==> src/rtl/cpu_mem_access_pkg.sv <==
// cpu_mem_access_pkg: control-bit layout and state encodings for the mox125 memory-access stage
package cpu_mem_access_pkg;
  localparam int PCB_WIDTH = 8;
  localparam int PCB_WA = 0;
  localparam int PCB_WB = 1;
  localparam int PCB_RM = 2;
  localparam int PCB_WM = 3;
  typedef enum logic [1:0] {
    IDLE = 2'd0,
    BUS  = 2'd1,
    DONE = 2'd2
  } state_e;
endpackage

==> src/rtl/cpu_mem_watchdog.sv <==
// cpu_mem_watchdog: counts cycles spent in a bus cycle and flags the last allowed one
module cpu_mem_watchdog #(
  parameter int TIMEOUT_CYCLES = 255
) (
  input  logic clk_i,
  input  logic rst_i,
  input  logic active_i,
  output logic timeout_o
);
  localparam int CW = $clog2(TIMEOUT_CYCLES + 1) > 8 ? $clog2(TIMEOUT_CYCLES + 1) : 8;
  logic [CW-1:0] cnt;
  // counter restarts from zero each time a bus cycle begins
  always_ff @(posedge clk_i or posedge rst_i)
    if (rst_i) cnt <= '0;
    else cnt <= active_i ? cnt + CW'(1) : '0;
  assign timeout_o = active_i && (cnt == CW'(TIMEOUT_CYCLES - 1));
endmodule

==> src/rtl/cpu_mem_access.sv <==
// cpu_mem_access: memory-access stage, one Wishbone-classic cycle per load/store (watchdog under CPU_MEM_TIMEOUT_EN)
module cpu_mem_access
  import cpu_mem_access_pkg::*;
#(
  parameter int TIMEOUT_CYCLES = 255
) (
  input  logic                 clk_i,
  input  logic                 rst_i,
  input  logic [PCB_WIDTH-1:0] pipeline_control_bits_i,
  input  logic [3:0]           register0_write_index_i,
  input  logic [3:0]           register1_write_index_i,
  input  logic [31:0]          memory_address_i,
  input  logic [31:0]          mem_result_i,
  input  logic [31:0]          reg0_result_i,
  input  logic [31:0]          reg1_result_i,
  input  logic [31:0]          dmem_dat_i,
  input  logic                 dmem_ack_i,
  output logic                 dmem_cyc_o,
  output logic                 dmem_stb_o,
  output logic                 dmem_we_o,
  output logic [31:0]          dmem_adr_o,
  output logic [31:0]          dmem_dat_o,
  output logic [3:0]           dmem_sel_o,
  output logic                 stall_o,
  output logic                 register_wea_o,
  output logic                 register_web_o,
  output logic [3:0]           register0_write_index_o,
  output logic [3:0]           register1_write_index_o,
  output logic [31:0]          reg0_result_o,
  output logic [31:0]          reg1_result_o,
  output logic                 bus_error_o
);
  state_e state_q, state_d;
  logic bubble, mem_op, in_bus, ack, timeout;
  logic cyc_q, pend_wa, pend_wb, rd_q, bus_err_q;
  assign bubble  = pipeline_control_bits_i == '0;
  assign mem_op  = !bubble && (pipeline_control_bits_i[PCB_RM] || pipeline_control_bits_i[PCB_WM]);
  assign in_bus  = state_q == BUS;
  assign ack     = in_bus && dmem_ack_i;
  assign stall_o = in_bus && !dmem_ack_i;
  assign dmem_cyc_o = cyc_q;
  assign dmem_stb_o = cyc_q;
  assign bus_error_o = bus_err_q;
`ifdef CPU_MEM_TIMEOUT_EN
  cpu_mem_watchdog #(.TIMEOUT_CYCLES(TIMEOUT_CYCLES)) u_watchdog (
    .clk_i    (clk_i),
    .rst_i    (rst_i),
    .active_i (in_bus),
    .timeout_o(timeout)
  );
`else
  assign timeout = TIMEOUT_CYCLES < 0;
`endif
  // IDLE and DONE both capture upstream; BUS waits for ack (or the watchdog)
  always_comb begin
    state_d = state_q;
    state_d = in_bus ? (ack ? DONE : timeout ? IDLE : BUS) : (mem_op ? BUS : IDLE);
  end
  // state register
  always_ff @(posedge clk_i or posedge rst_i)
    if (rst_i) state_q <= IDLE;
    else state_q <= state_d;
  // capture/forward datapath and bus master registers
  always_ff @(posedge clk_i or posedge rst_i)
    if (rst_i) begin
      cyc_q <= 1'b0;
      dmem_we_o <= 1'b0;
      dmem_adr_o <= '0;
      dmem_dat_o <= '0;
      dmem_sel_o <= '0;
      register_wea_o <= 1'b0;
      register_web_o <= 1'b0;
      register0_write_index_o <= '0;
      register1_write_index_o <= '0;
      reg0_result_o <= '0;
      reg1_result_o <= '0;
      pend_wa <= 1'b0;
      pend_wb <= 1'b0;
      rd_q <= 1'b0;
      bus_err_q <= 1'b0;
    end else if (!in_bus) begin
      register0_write_index_o <= register0_write_index_i;
      register1_write_index_o <= register1_write_index_i;
      reg0_result_o <= reg0_result_i;
      reg1_result_o <= reg1_result_i;
      register_wea_o <= !mem_op && pipeline_control_bits_i[PCB_WA];
      register_web_o <= !mem_op && pipeline_control_bits_i[PCB_WB];
      pend_wa <= pipeline_control_bits_i[PCB_WA];
      pend_wb <= pipeline_control_bits_i[PCB_WB];
      rd_q <= pipeline_control_bits_i[PCB_RM];
      bus_err_q <= 1'b0;
      if (mem_op) begin
        cyc_q <= 1'b1;
        dmem_we_o <= pipeline_control_bits_i[PCB_WM];
        dmem_adr_o <= memory_address_i;
        dmem_dat_o <= mem_result_i;
        dmem_sel_o <= 4'b1111;
      end
    end else begin
      register_wea_o <= ack && pend_wa;
      register_web_o <= ack && pend_wb;
      bus_err_q <= timeout && !ack;
      if (ack && rd_q) reg0_result_o <= dmem_dat_i;
      if (ack || timeout) cyc_q <= 1'b0;
    end
endmodule

==> config.mk <==
export PLATFORM = ihp-sg13g2
export DESIGN_NAME = cpu_mem_access
export DESIGN_NICKNAME = d
export VERILOG_FILES = /design/src/rtl/cpu_mem_access_pkg.sv /design/src/rtl/cpu_mem_watchdog.sv /design/src/rtl/cpu_mem_access.sv
export SDC_FILE = /design/constraint.sdc
export NUM_CORES = 1
export LEC_CHECK = 0
export ABC_AREA = 1
export BUFFER_PORTS_ARGS = -buffer_cell sg13g2_buf_2
export CORE_UTILIZATION = 52
export CTS_BUF_LIST = sg13g2_buf_16
export DETAILED_ROUTE_END_ITERATION = 10
export GPL_TIMING_DRIVEN = 0
export PLACE_DENSITY_LB_ADDON = 0.12
export SETUP_SLACK_MARGIN = 0.02
export SLEW_MARGIN = 20
export SYNTH_ARGS = -nofsm -noshare
export SYNTH_HDL_FRONTEND = slang
export SYNTH_SLANG_ARGS = --single-unit
export TNS_END_PERCENT = 5
==> constraint.sdc <==
create_clock -name clk_i -period 6.96 [get_ports clk_i]
set_clock_uncertainty 0.1 [all_clocks]
set_input_delay 1.392 -clock clk_i [delete_from_list [all_inputs] [get_ports clk_i]]
set_output_delay 1.392 -clock clk_i [all_outputs]
set_load 0.01 [all_outputs]
==> results of run 1 <==
==> path summary, 6_finish.rpt <==
check                                from               end  cells past startpoint
max                            dmem_ack_i           stall_o                      3
min                        dmem_adr_o[24]    dmem_adr_o[24]                      2
max reg2reg                    state_q[0]     dmem_dat_o[6]                     11
min reg2reg                dmem_adr_o[24]    dmem_adr_o[24]                      2
max in group asynchronous           rst_i    dmem_dat_o[17]                      6
min in group asynchronous           rst_i  reg1_result_o[8]                      3
==> cell families (layout without fill, tap and decap cells) <==
logic type      Yosys count  count (layout)
compound gates           72              72
buf+inv                 116             559
flops                   146             146
mux                      40              40
other cells               1               1
simple gates            270             270
==> power groups by stage <==
stage | Sequential, uW | Clock [uW] | Combinational, uW
after global routing | 1860 | 1430 | 1260
after floorplan | 1900 | 0 | 535
after detailed placement | 1830 | 0 | 1160
final | 1830 | 1380 | 1150
after global placement | 1830 | 0 | 1090
after CTS | 1830 | 1380 | 1160
==> layer usage <==
layer	vias up	GRT usage	wire length (um)
Metal1	3010	-	-
Metal3	85	0.180	13300
Metal5	-	0	35
Metal2	2494	0.289	15900
Metal4	4	0.000397	488
==> final cells by class <==
cell class / count / area (sq um) / area share
Sequential cell: 146 / 7150 / 0.416
Multi-Input combinational cell: 382 / 3410 / 0.198
Timing Repair Buffer: 380 / 3340 / 0.194
Clock buffer: 49 / 2220 / 0.129
Buffer: 43 / 599 / 0.0348
Inverter: 73 / 405 / 0.0235
Clock inverter: 14 / 76.2 / 0.00443
Tie cell: 1 / 7.26 / 0.000422
==> worst max-delay path, stage by stage <==
cell,delay (ns)
buf_2,0.09
nor2_1,0.07
buf_2,0.11
==> flip-flops by register name, summed over array words and instances (netlist names), 2 cells and up <==
signal and cells:
reg0_result_o 32, state_q 2, register0_write_index_o 4, dmem_adr_o 32, register1_write_index_o 4, dmem_dat_o 32
reg1_result_o 32
==> synth_stat cells <==
cell type    n  area share
inv_4        1     0.00094
nor2b_2      1      0.0011
nand2_1    232        0.15
buf_4        2      0.0025
a21oi_1      2      0.0016
tielo        1     0.00063
dfrbpq_1   146        0.62
nand3_1     32       0.025
buf_1       11      0.0069
inv_2        1     0.00063
buf_2       15       0.012
buf_8       15       0.031
mux2_1      40       0.063
inv_1       71       0.033
nand2b_1     1     0.00078
nor2_1       2      0.0013
nand2_2      2      0.0019
o21ai_1     70       0.055
==> per-stage QoR <==
step | area, sq um | std cells | power, uW | util | hold slack (ns)
2_1_floorplan | 11600 | 645 | 2440 | - | 0.167
3_3_place_gp | 14500 | 965 | 2920 | 0.660 | 0.173
3_5_place_dp | 14900 | 1025 | 2990 | 0.680 | 0.176
4_1_cts | 17200 | 1088 | 4380 | 0.785 | 0.186
5_1_grt | 17200 | 1088 | 4540 | 0.785 | 0.195
6_report | 17200 | 1088 | 4350 | 0.785 | 0.182
==> summary.txt, run 1 <==
Clock tree
  • Root Driver: buf_16
  • Post-CTS setup buffer count: 0
  • CTS tree: built
  • CTS Buf Count: 49
  • Cts repair resizes: 0
  • # H-tree levels: 5
  • Skew-Pair Late Insertion Delay: 0.28 ns
  • Clock Path Buffers: 3
  • Clock slew seen by the registers of the worst setup and hold paths: 0.02 ns
  • Hold Buf Count CTS: 0
  • Clock sink count: 146

Timing
  • RSZ-0062 raised after global routing: no
  • Fmax: 0.318 GHz
  • Min cycle time layout: 3.15 ns
  • Max-fanout violation count: 1
  • Final cycle utilization of the critical path: 0.452
  • Final WS setup: 3.81 ns
  • Final hold viol count: 0
  • Worst-Margin Slew: 0.327 ns
  • Max Slew Vio Count: 0
  • Worst slew margin: 0.869
  • Setup TNS: 0 ns
  • Final setup fails: 0

Global route
  • Initial antenna violation count: 0
  • GRT Residual Overflow: 0
  • First-pass GRT wire length: 43.3 mm
  • Total GRT Usage: 0.114
  • Largest net degree at the start of global routing: 17
  • Vias in the first global route: 5889

Power
  • Internal Dissipation: 3270 uW
  • Reg power frac: 0.420
  • Switching portion of total power: 0.248
  • Pwr Density: 253 mW/mm^2
  • IR drop worst, VDD: 8.04 mV
  • P_leak: 0.463 uW
  • Clock power frac: 0.317
  • Logic pwr share: 0.264
  • Sw power: 1080 uW

Layout
  • # diodes: 0
  • Final net count: 1255
  • Share of layout cells above drive strength 1: 0.373
  • Most common cell after layout, fill and taps aside: buf_2
  • Most frequent cells in the layout: buf_2 (335), nand2_1 (232), dfrbpq_1 (146), inv_1 (85), buf_1 (71)
  • Syn-to-layout area delta: 48.7%
  • Fillers: 902

Synth
  • Largest family of logic cells by synthesized area: simple AND/OR/NAND/NOR gates
  • Synth Warn #: 1
  • Compound-Gate Fraction of Synth Area: 0.0564
  • Synth cell types: 18
  • Xor and xnor area share after synthesis: 0
  • Cells after Synth: 645
  • Register area share after synthesis: 0.618
  • Mapped Area: 0.0116 sq mm
  • Synthesis-stage register bit count: 146
  • Multiplexer area fraction after synthesis: 0.0627
  • Syn_nets: 824
  • Syn_area_per_cell: 17.9 sq um
  • Post-synthesis simple-gate area fraction: 0.176

Floorplanning
  • Placeable Area: 0.0219 sq mm
  • Initial Utilization: 0.528
  • Die Ht: 184 um
  • Row cnt: 39
  • Overall die area: 0.0339 sq mm
  • Die Wd: 184 um
  • # IOs: 326
  • # Taps: 0

Routing
  • Antenna-violating nets left: 0
  • DRT iter0 DRCs: 249
  • Final WL: 29.7 mm
  • WL per Instance: 27.3 um
  • Routed via count: 5593
  • 1st-pass router iterations: 5
  • DRC: 0
  • Drt via density: 5.14

Setup path
  • Setup CP Type: primary input to output port
  • Reg-to-reg slack, setup: 5.35 ns
  • Worst Path Arrival: 1.66 ns
  • Startpoint Class: primary input
  • Worst EP required: 5.47 ns
  • Worst Setup End Kind: output port
  • Crit path max fanout: 4

Place
  • Pre-CTS setup slack: 3.81 ns
  • Port bufs: 320
  • Global placer's final weighted congestion: 0.581
  • HPWL after DPL: 23.7 mm

Run status
  • Failing checks: fanout limit
  • Status: complete, but fails checks

Run
  • Max-cap violations: 0

Min path
  • Hold Crit Class: flip-flop to flip-flop
Power figures use the tool's default switching activity.
==> run 2: changes to the inputs <==
--- a/config.mk
+++ b/config.mk
@@ -5,9 +5,9 @@
 export SDC_FILE = /design/constraint.sdc
 export NUM_CORES = 1
 export LEC_CHECK = 0
-export ABC_AREA = 1
+export ABC_AREA = 0
 export BUFFER_PORTS_ARGS = -buffer_cell sg13g2_buf_2
-export CORE_UTILIZATION = 52
+export CORE_UTILIZATION = 47
 export CTS_BUF_LIST = sg13g2_buf_16
 export DETAILED_ROUTE_END_ITERATION = 10
 export GPL_TIMING_DRIVEN = 0
==> constraint.sdc (replaced) <==
create_clock -name clk_i -period 2.9 [get_ports clk_i]
set_clock_uncertainty 0.1 [all_clocks]
set_input_delay 0.58 -clock clk_i [delete_from_list [all_inputs] [get_ports clk_i]]
set_output_delay 0.58 -clock clk_i [all_outputs]
set_load 0.01 [all_outputs]
==> run 2 against run 1 <==
  * Count of clock-buffer cells in the layout is the same
  * The run still ends with fanout limit unresolved
  * Die area rose by 3.6%
  * Highest routed layer is now Metal4
  * Critical endpoint unchanged
  * Wire length fell by 11%
  * Synthesized area is 5.6% lower
==> summary.txt, run 2 <==
Clock tree
  • Cts repair resizes: 0
  • CTS tree: built
  • Skew-Pair Late Insertion Delay: 0.28 ns
  • Clock slew seen by the registers of the worst setup and hold paths: 0.02 ns
  • # H-tree levels: 5
  • Post-CTS setup buffer count: 0
  • Clock Path Buffers: 3
  • Hold Buf Count CTS: 0
  • CTS Buf Count: 49
  • Root Driver: buf_16
  • Clock sink count: 146

Synth
  • Share of the synthesized area in the top cell type: 0.655
  • Mapped Area: 0.0109 sq mm
  • Synth Warn #: 1
  • Register area share after synthesis: 0.655
  • Synth area leaders: dfrbpq_1 (65%), mux2_1 (28%), buf_16 (1.7%)
  • Synthesis-stage register bit count: 146
  • Synth area leader: dfrbpq_1
  • Cells after Synth: 365
  • Count leader, synth: mux2_1
  • Most instantiated cells after synthesis: mux2_1 (171), dfrbpq_1 (146), buf_4 (9), buf_1 (5)
  • Synth cell types: 20
  • Syn_nets: 544
  • Ys flop type: dfrbpq_1
  • Syn_area_per_cell: 29.9 sq um

Global route
  • First-pass GRT wire length: 38.6 mm
  • GRT Residual Overflow: 0
  • Metal4 GRT Util: 0.00101
  • Busiest grt layer: Metal2
  • Global Route Metal3 Usage: 0.152
  • Vias in the first global route: 4801
  • GR Util Metal2: 0.259
  • Total GRT Usage: 0.0999
  • Initial antenna violation count: 0
  • Largest net degree at the start of global routing: 17

Setup path
  • Crit path from: state_q[1]
  • Worst path cell trace: nand2b_1 -> buf_4 -> buf_4 -> buf_1 -> nor2_1 -> buf_2
  • Worst EP required: 2.22 ns
  • Crit path max fanout: 8
  • Crit path top cell by count: buf_4
  • Setup CP Type: flip-flop to output port
  • Worst Path Arrival: 1.17 ns
  • Critical-path top delay cell: buf_1
  • CP max stage delay: 0.21 ns
  • Startpoint Class: flip-flop
  • Reg-to-reg startpoint: state_q[0]
  • Worst Setup End Kind: output port

Power
  • Pwr Density: 641 mW/mm^2
  • P_leak: 0.556 uW
  • IR drop worst, VDD: 4.57 mV
  • Total power: 10500 uW

Run status
  • Status: complete, but fails checks
  • Failing checks: fanout limit

Routing
  • 1st-pass router iterations: 4
  • Routed via count: 4279
  • WL per Instance: 33.6 um
  • DRC: 0
  • Final WL: 26.6 mm
  • Antenna-violating nets left: 0
  • Drt via density: 5.40
  • DRT iter0 DRCs: 195

Timing
  • Setup TNS: 0 ns
  • Fmax: 0.542 GHz
  • Final setup fails: 0
  • Max-fanout violation count: 1
  • Worst-Margin Slew: 0.366 ns
  • Final hold viol count: 0
  • Final cycle utilization of the critical path: 0.637
  • Worst slew margin: 0.854
  • RSZ-0062 raised after global routing: no
  • Min cycle time layout: 1.85 ns
  • Max Slew Vio Count: 0

Floorplanning
  • # Taps: 0
  • Placeable Area: 0.0224 sq mm
  • Row cnt: 39
  • Die Ht: 187 um
  • Initial Utilization: 0.487
  • # IOs: 326
  • Die Wd: 187 um
  • Overall die area: 0.0351 sq mm

Layout
  • Final Core Density: 0.733
  • Fillers: 869
  • Share of layout cells above drive strength 1: 0.495
  • Most common cell after layout, fill and taps aside: buf_2
  • Final net count: 959
  • Final cell count without fillers: 792
  • Most frequent cells in the layout: buf_2 (323), mux2_1 (171), dfrbpq_1 (146), buf_16 (53), buf_1 (49)
  • Syn-to-layout area delta: 50.6%
  • # diodes: 0
  • Post-route cell area: 0.0164 sq mm

Place
  • Global placer's final weighted congestion: 0.595
  • Port bufs: 320
  • Placed cell areas: 0.0141 sq mm
  • Placed cell count: 727
  • HPWL after DPL: 21.4 mm

Run
  • Max-cap violations: 0

Min path
  • Hold Crit Class: flip-flop to flip-flop
  • Min-delay src: pend_wa
==> run 2: final timing paths <==
| kind | cells after the start | slack, ns | to |
|---|---|---|---|
| worst max register to register | 7 | 1.28 | dmem_adr_o[2] |
| worst min-delay path | 2 | 0.20 | register_wea_o |
| worst max-delay path | 6 | 1.05 | stall_o |
| worst min register to register | 2 | 0.20 | register_wea_o |
| max in group asynchronous | 7 | 1.29 | dmem_dat_o[22] |
| min in group asynchronous | 4 | 0.70 | register_web_o |
==> run 2: layout make-up <==
type                            instances  area (sq um)  share of cell area
Buffer                                 25           470              0.0286
Clock buffer                           49          2220               0.135
Clock inverter                         14          76.2             0.00463
Inverter                                3          18.1             0.00110
Multi-Input combinational cell        190          3270               0.199
Sequential cell                       146          7150               0.435
Tie cell                                1          7.26            0.000441
Timing Repair Buffer                  364          3220               0.196
==> run 2: layer usage <==
layer   vias up  routed length, um
Metal1     2265                  -
Metal2     1957              14500
Metal4        0                592
Metal3       57              11400
Metal5        -                  0
==> run 2: critical path, delay by kind of cell (launching register included) <==
| family | cells | cell delay, ns |
|---|---|---|
| AND/OR/NAND/NOR | 2 | 0.16 |
| flip-flops | 1 | 0.19 |
| buffers and inverters | 4 | 0.54 |
==> run 2: per-stage QoR <==
| step | hold slack [ns] | setup slack [ns] |
|---|---|---|
| global placement | 0.187 | 0.271 |
| global route | 0.219 | 0.962 |
| CTS | 0.196 | 1.02 |
| detailed placement | 0.190 | 0.805 |
| finish | 0.196 | 1.05 |
| floorplan | 0.167 | 0.741 |
==> run 2: cell families after synthesis <==
family / after synthesis / synth area share
buffers and inverters: 28 / 0.0445
multiplexers: 171 / 0.284
AO/OA/AOI/OAI: 3 / 0.00282
other: 1 / 0.000665
AND/OR/NAND/NOR: 16 / 0.0130
flip-flops: 146 / 0.655
==> run 2: report_power, final <==
group	switching, uW	internal, uW
sequential	330	4090
clock	832	2460
combinational	1130	1700
total	2290	8250
==> run 3: changes to the inputs <==
--- a/config.mk
+++ b/config.mk
@@ -5,9 +5,9 @@
 export SDC_FILE = /design/constraint.sdc
 export NUM_CORES = 1
 export LEC_CHECK = 0
-export ABC_AREA = 0
+export ABC_AREA = 1
 export BUFFER_PORTS_ARGS = -buffer_cell sg13g2_buf_2
-export CORE_UTILIZATION = 47
+export CORE_UTILIZATION = 43
 export CTS_BUF_LIST = sg13g2_buf_16
 export DETAILED_ROUTE_END_ITERATION = 10
 export GPL_TIMING_DRIVEN = 0
==> constraint.sdc (replaced) <==
create_clock -name clk_i -period 1.5 [get_ports clk_i]
set_clock_uncertainty 0.1 [all_clocks]
set_input_delay 0.3 -clock clk_i [delete_from_list [all_inputs] [get_ports clk_i]]
set_output_delay 0.3 -clock clk_i [all_outputs]
set_load 0.01 [all_outputs]
==> run 3 against run 2 <==
  * The flow still finishes with violations (fanout limit)
  * Power increased by 93%
  * Critical path depth increased by 1
  * Cell count increased by 38%
  * Non-clock buffer count increased by 40
  * Worst hold slack got worse by 0.11 ns
  * Count of clock-buffer cells in the layout unchanged
  * Largest power group unchanged
  * Highest routed layer unchanged
==> summary.txt, run 3 (same netlist as run 1, synthesis figures left out) <==
Place
  • Port bufs: 320
  • Placed cell areas: 0.0149 sq mm
  • Placed cell count: 1025
  • HPWL after DPL: 24.1 mm
  • Global placer's final weighted congestion: 0.601

Layout
  • Final cell count without fillers: 1094
  • Final Core Density: 0.653
  • Post-route cell area: 0.0174 sq mm
  • Final net count: 1261
  • Most common cell after layout, fill and taps aside: buf_2
  • Fillers: 1313
  • Most frequent cells in the layout: buf_2 (333), nand2_1 (232), dfrbpq_1 (146), inv_1 (84), buf_1 (75)
  • # diodes: 0
  • Share of layout cells above drive strength 1: 0.375
  • Syn-to-layout area delta: 50.0%

Setup path
  • Crit path max fanout: 6
  • Critical-path top delay cell: dfrbpq_1
  • Worst EP required: 1.10 ns
  • Worst path cell trace: buf_8 -> nand2_2 -> buf_8 -> buf_16 -> buf_16 -> nor2_2 -> buf_8
  • Crit path top cell by count: buf_8
  • Setup CP Type: flip-flop to output port
  • CP max stage delay: 0.18 ns
  • Worst Setup End Kind: output port
  • Worst Path Arrival: 0.99 ns
  • Startpoint Class: flip-flop

Global route
  • Vias in the first global route: 6027
  • Busiest grt layer: Metal2
  • GR Util Metal2: 0.234
  • Global Route Metal3 Usage: 0.167
  • Largest net degree at the start of global routing: 17
  • Initial antenna violation count: 0
  • First-pass GRT wire length: 43.7 mm
  • Total GRT Usage: 0.0997
  • Metal4 GRT Util: 0.00436
  • GRT Residual Overflow: 0

Routing
  • Drt via density: 5.10
  • DRT iter0 DRCs: 226
  • DRC: 0
  • 1st-pass router iterations: 4
  • WL per Instance: 27.6 um
  • Final WL: 30.2 mm
  • Antenna-violating nets left: 0
  • Routed via count: 5582

Floorplanning
  • Die Ht: 199 um
  • # Taps: 0
  • # IOs: 326
  • Initial Utilization: 0.435
  • Die Wd: 199 um
  • Placeable Area: 0.0266 sq mm
  • Overall die area: 0.0396 sq mm
  • Row cnt: 43

Clock tree
  • # H-tree levels: 5
  • Clock sink count: 146
  • Skew-Pair Late Insertion Delay: 0.28 ns
  • Clock slew seen by the registers of the worst setup and hold paths: 0.02 ns
  • CTS tree: built
  • Hold Buf Count CTS: 0
  • Root Driver: buf_16
  • CTS Buf Count: 49
  • Clock Path Buffers: 3

Timing
  • Fmax: 0.720 GHz
  • Min cycle time layout: 1.39 ns
  • Setup TNS: 0 ns
  • Max Slew Vio Count: 0
  • Final cycle utilization of the critical path: 0.926
  • Final hold viol count: 0
  • Worst slew margin: 0.894
  • RSZ-0062 raised after global routing: no
  • Max-fanout violation count: 1
  • Worst-Margin Slew: 0.267 ns
  • Final setup fails: 0

Run
  • Max-cap violations: 0

Run status
  • Status: complete, but fails checks
  • Failing checks: fanout limit

Power
  • IR drop worst, VDD: 80.5 mV
  • P_leak: 0.738 uW
  • Total power: 20400 uW
  • Pwr Density: 1170 mW/mm^2

Min path
  • Hold Crit Class: primary input to flip-flop
## run 3: changes by cell type in the layout (fill, tap and decap cells not counted), moves of 3 or more
cell,change
buf_8,+12
o21ai_1,+69
inv_4,+3
buf_1,+26
nand2_1,+229
buf_4,-6
mux2_1,-131
nand3_1,+28
buf_2,+10
inv_1,+68
## run 3: worst max-delay path, delay by kind of cell, from the launching register on
family                 cells  cell delay, ns
AND/OR/NAND/NOR            2            0.13
flip-flops                 1            0.18
buffers and inverters      5            0.40
## run 3: through the flow
stage / setup slack, ns / hold slack, ns
detailed placement: -0.257 / 0.179
floorplan: 0.256 / 0.167
global placement: -0.129 / 0.176
global route: 0.0263 / 0.0679
CTS: -0.00220 / 0.0650
finish: 0.111 / 0.0870
## run 3: cell type report
| class | count | area, sq um | area share |
|---|---|---|---|
| sequential | 146 | 7150 | 0.412 |
| timing repair buffer | 387 | 3490 | 0.201 |
| multi-input combinational | 382 | 3410 | 0.197 |
| clock buffer | 49 | 2220 | 0.128 |
| buffer | 42 | 590 | 0.0340 |
| inverter | 73 | 414 | 0.0238 |
| clock inverter | 14 | 76.2 | 0.00439 |
| tie | 1 | 7.26 | 0.000418 |
## run 3: timing repair
| item | 4_1_cts | 5_1_grt |
|---|---|---|
| setup endpoints to repair | 53 | 43 |
| setup buffers | 0 | 7 |
| resized for setup | 12 | 3 |
| pin swaps | 0 | 1 |
## run 3: final timing paths
| path | endpoint | start | slack [ns] | cells past startpoint |
|---|---|---|---|---|
| worst max-delay path | stall_o | state_q[0] | 0.11 | 7 |
| min in group asynchronous | reg0_result_o[0] | rst_i | 0.25 | 3 |
| max in group asynchronous | reg0_result_o[16] | rst_i | 0.30 | 6 |
| worst min register to register | dmem_adr_o[21] | dmem_adr_o[21] | 0.18 | 2 |
| worst min-delay path | dmem_adr_o[19] | memory_address_i[19] | 0.09 | 3 |
| worst max register to register | dmem_dat_o[3] | state_q[0] | 0.12 | 11 |
## run 3: layer usage
layer	routed length [um]	vias to the layer above
Metal1	-	3022
Metal2	15400	2495
Metal3	14200	65
Metal4	670	0
Metal5	0	-
## run 3: where the power goes
group | internal [uW] | switching (uW)
Clock | 4750 | 1640
Combinational | 2690 | 2810
Sequential | 7870 | 586
Total | 15300 | 5040
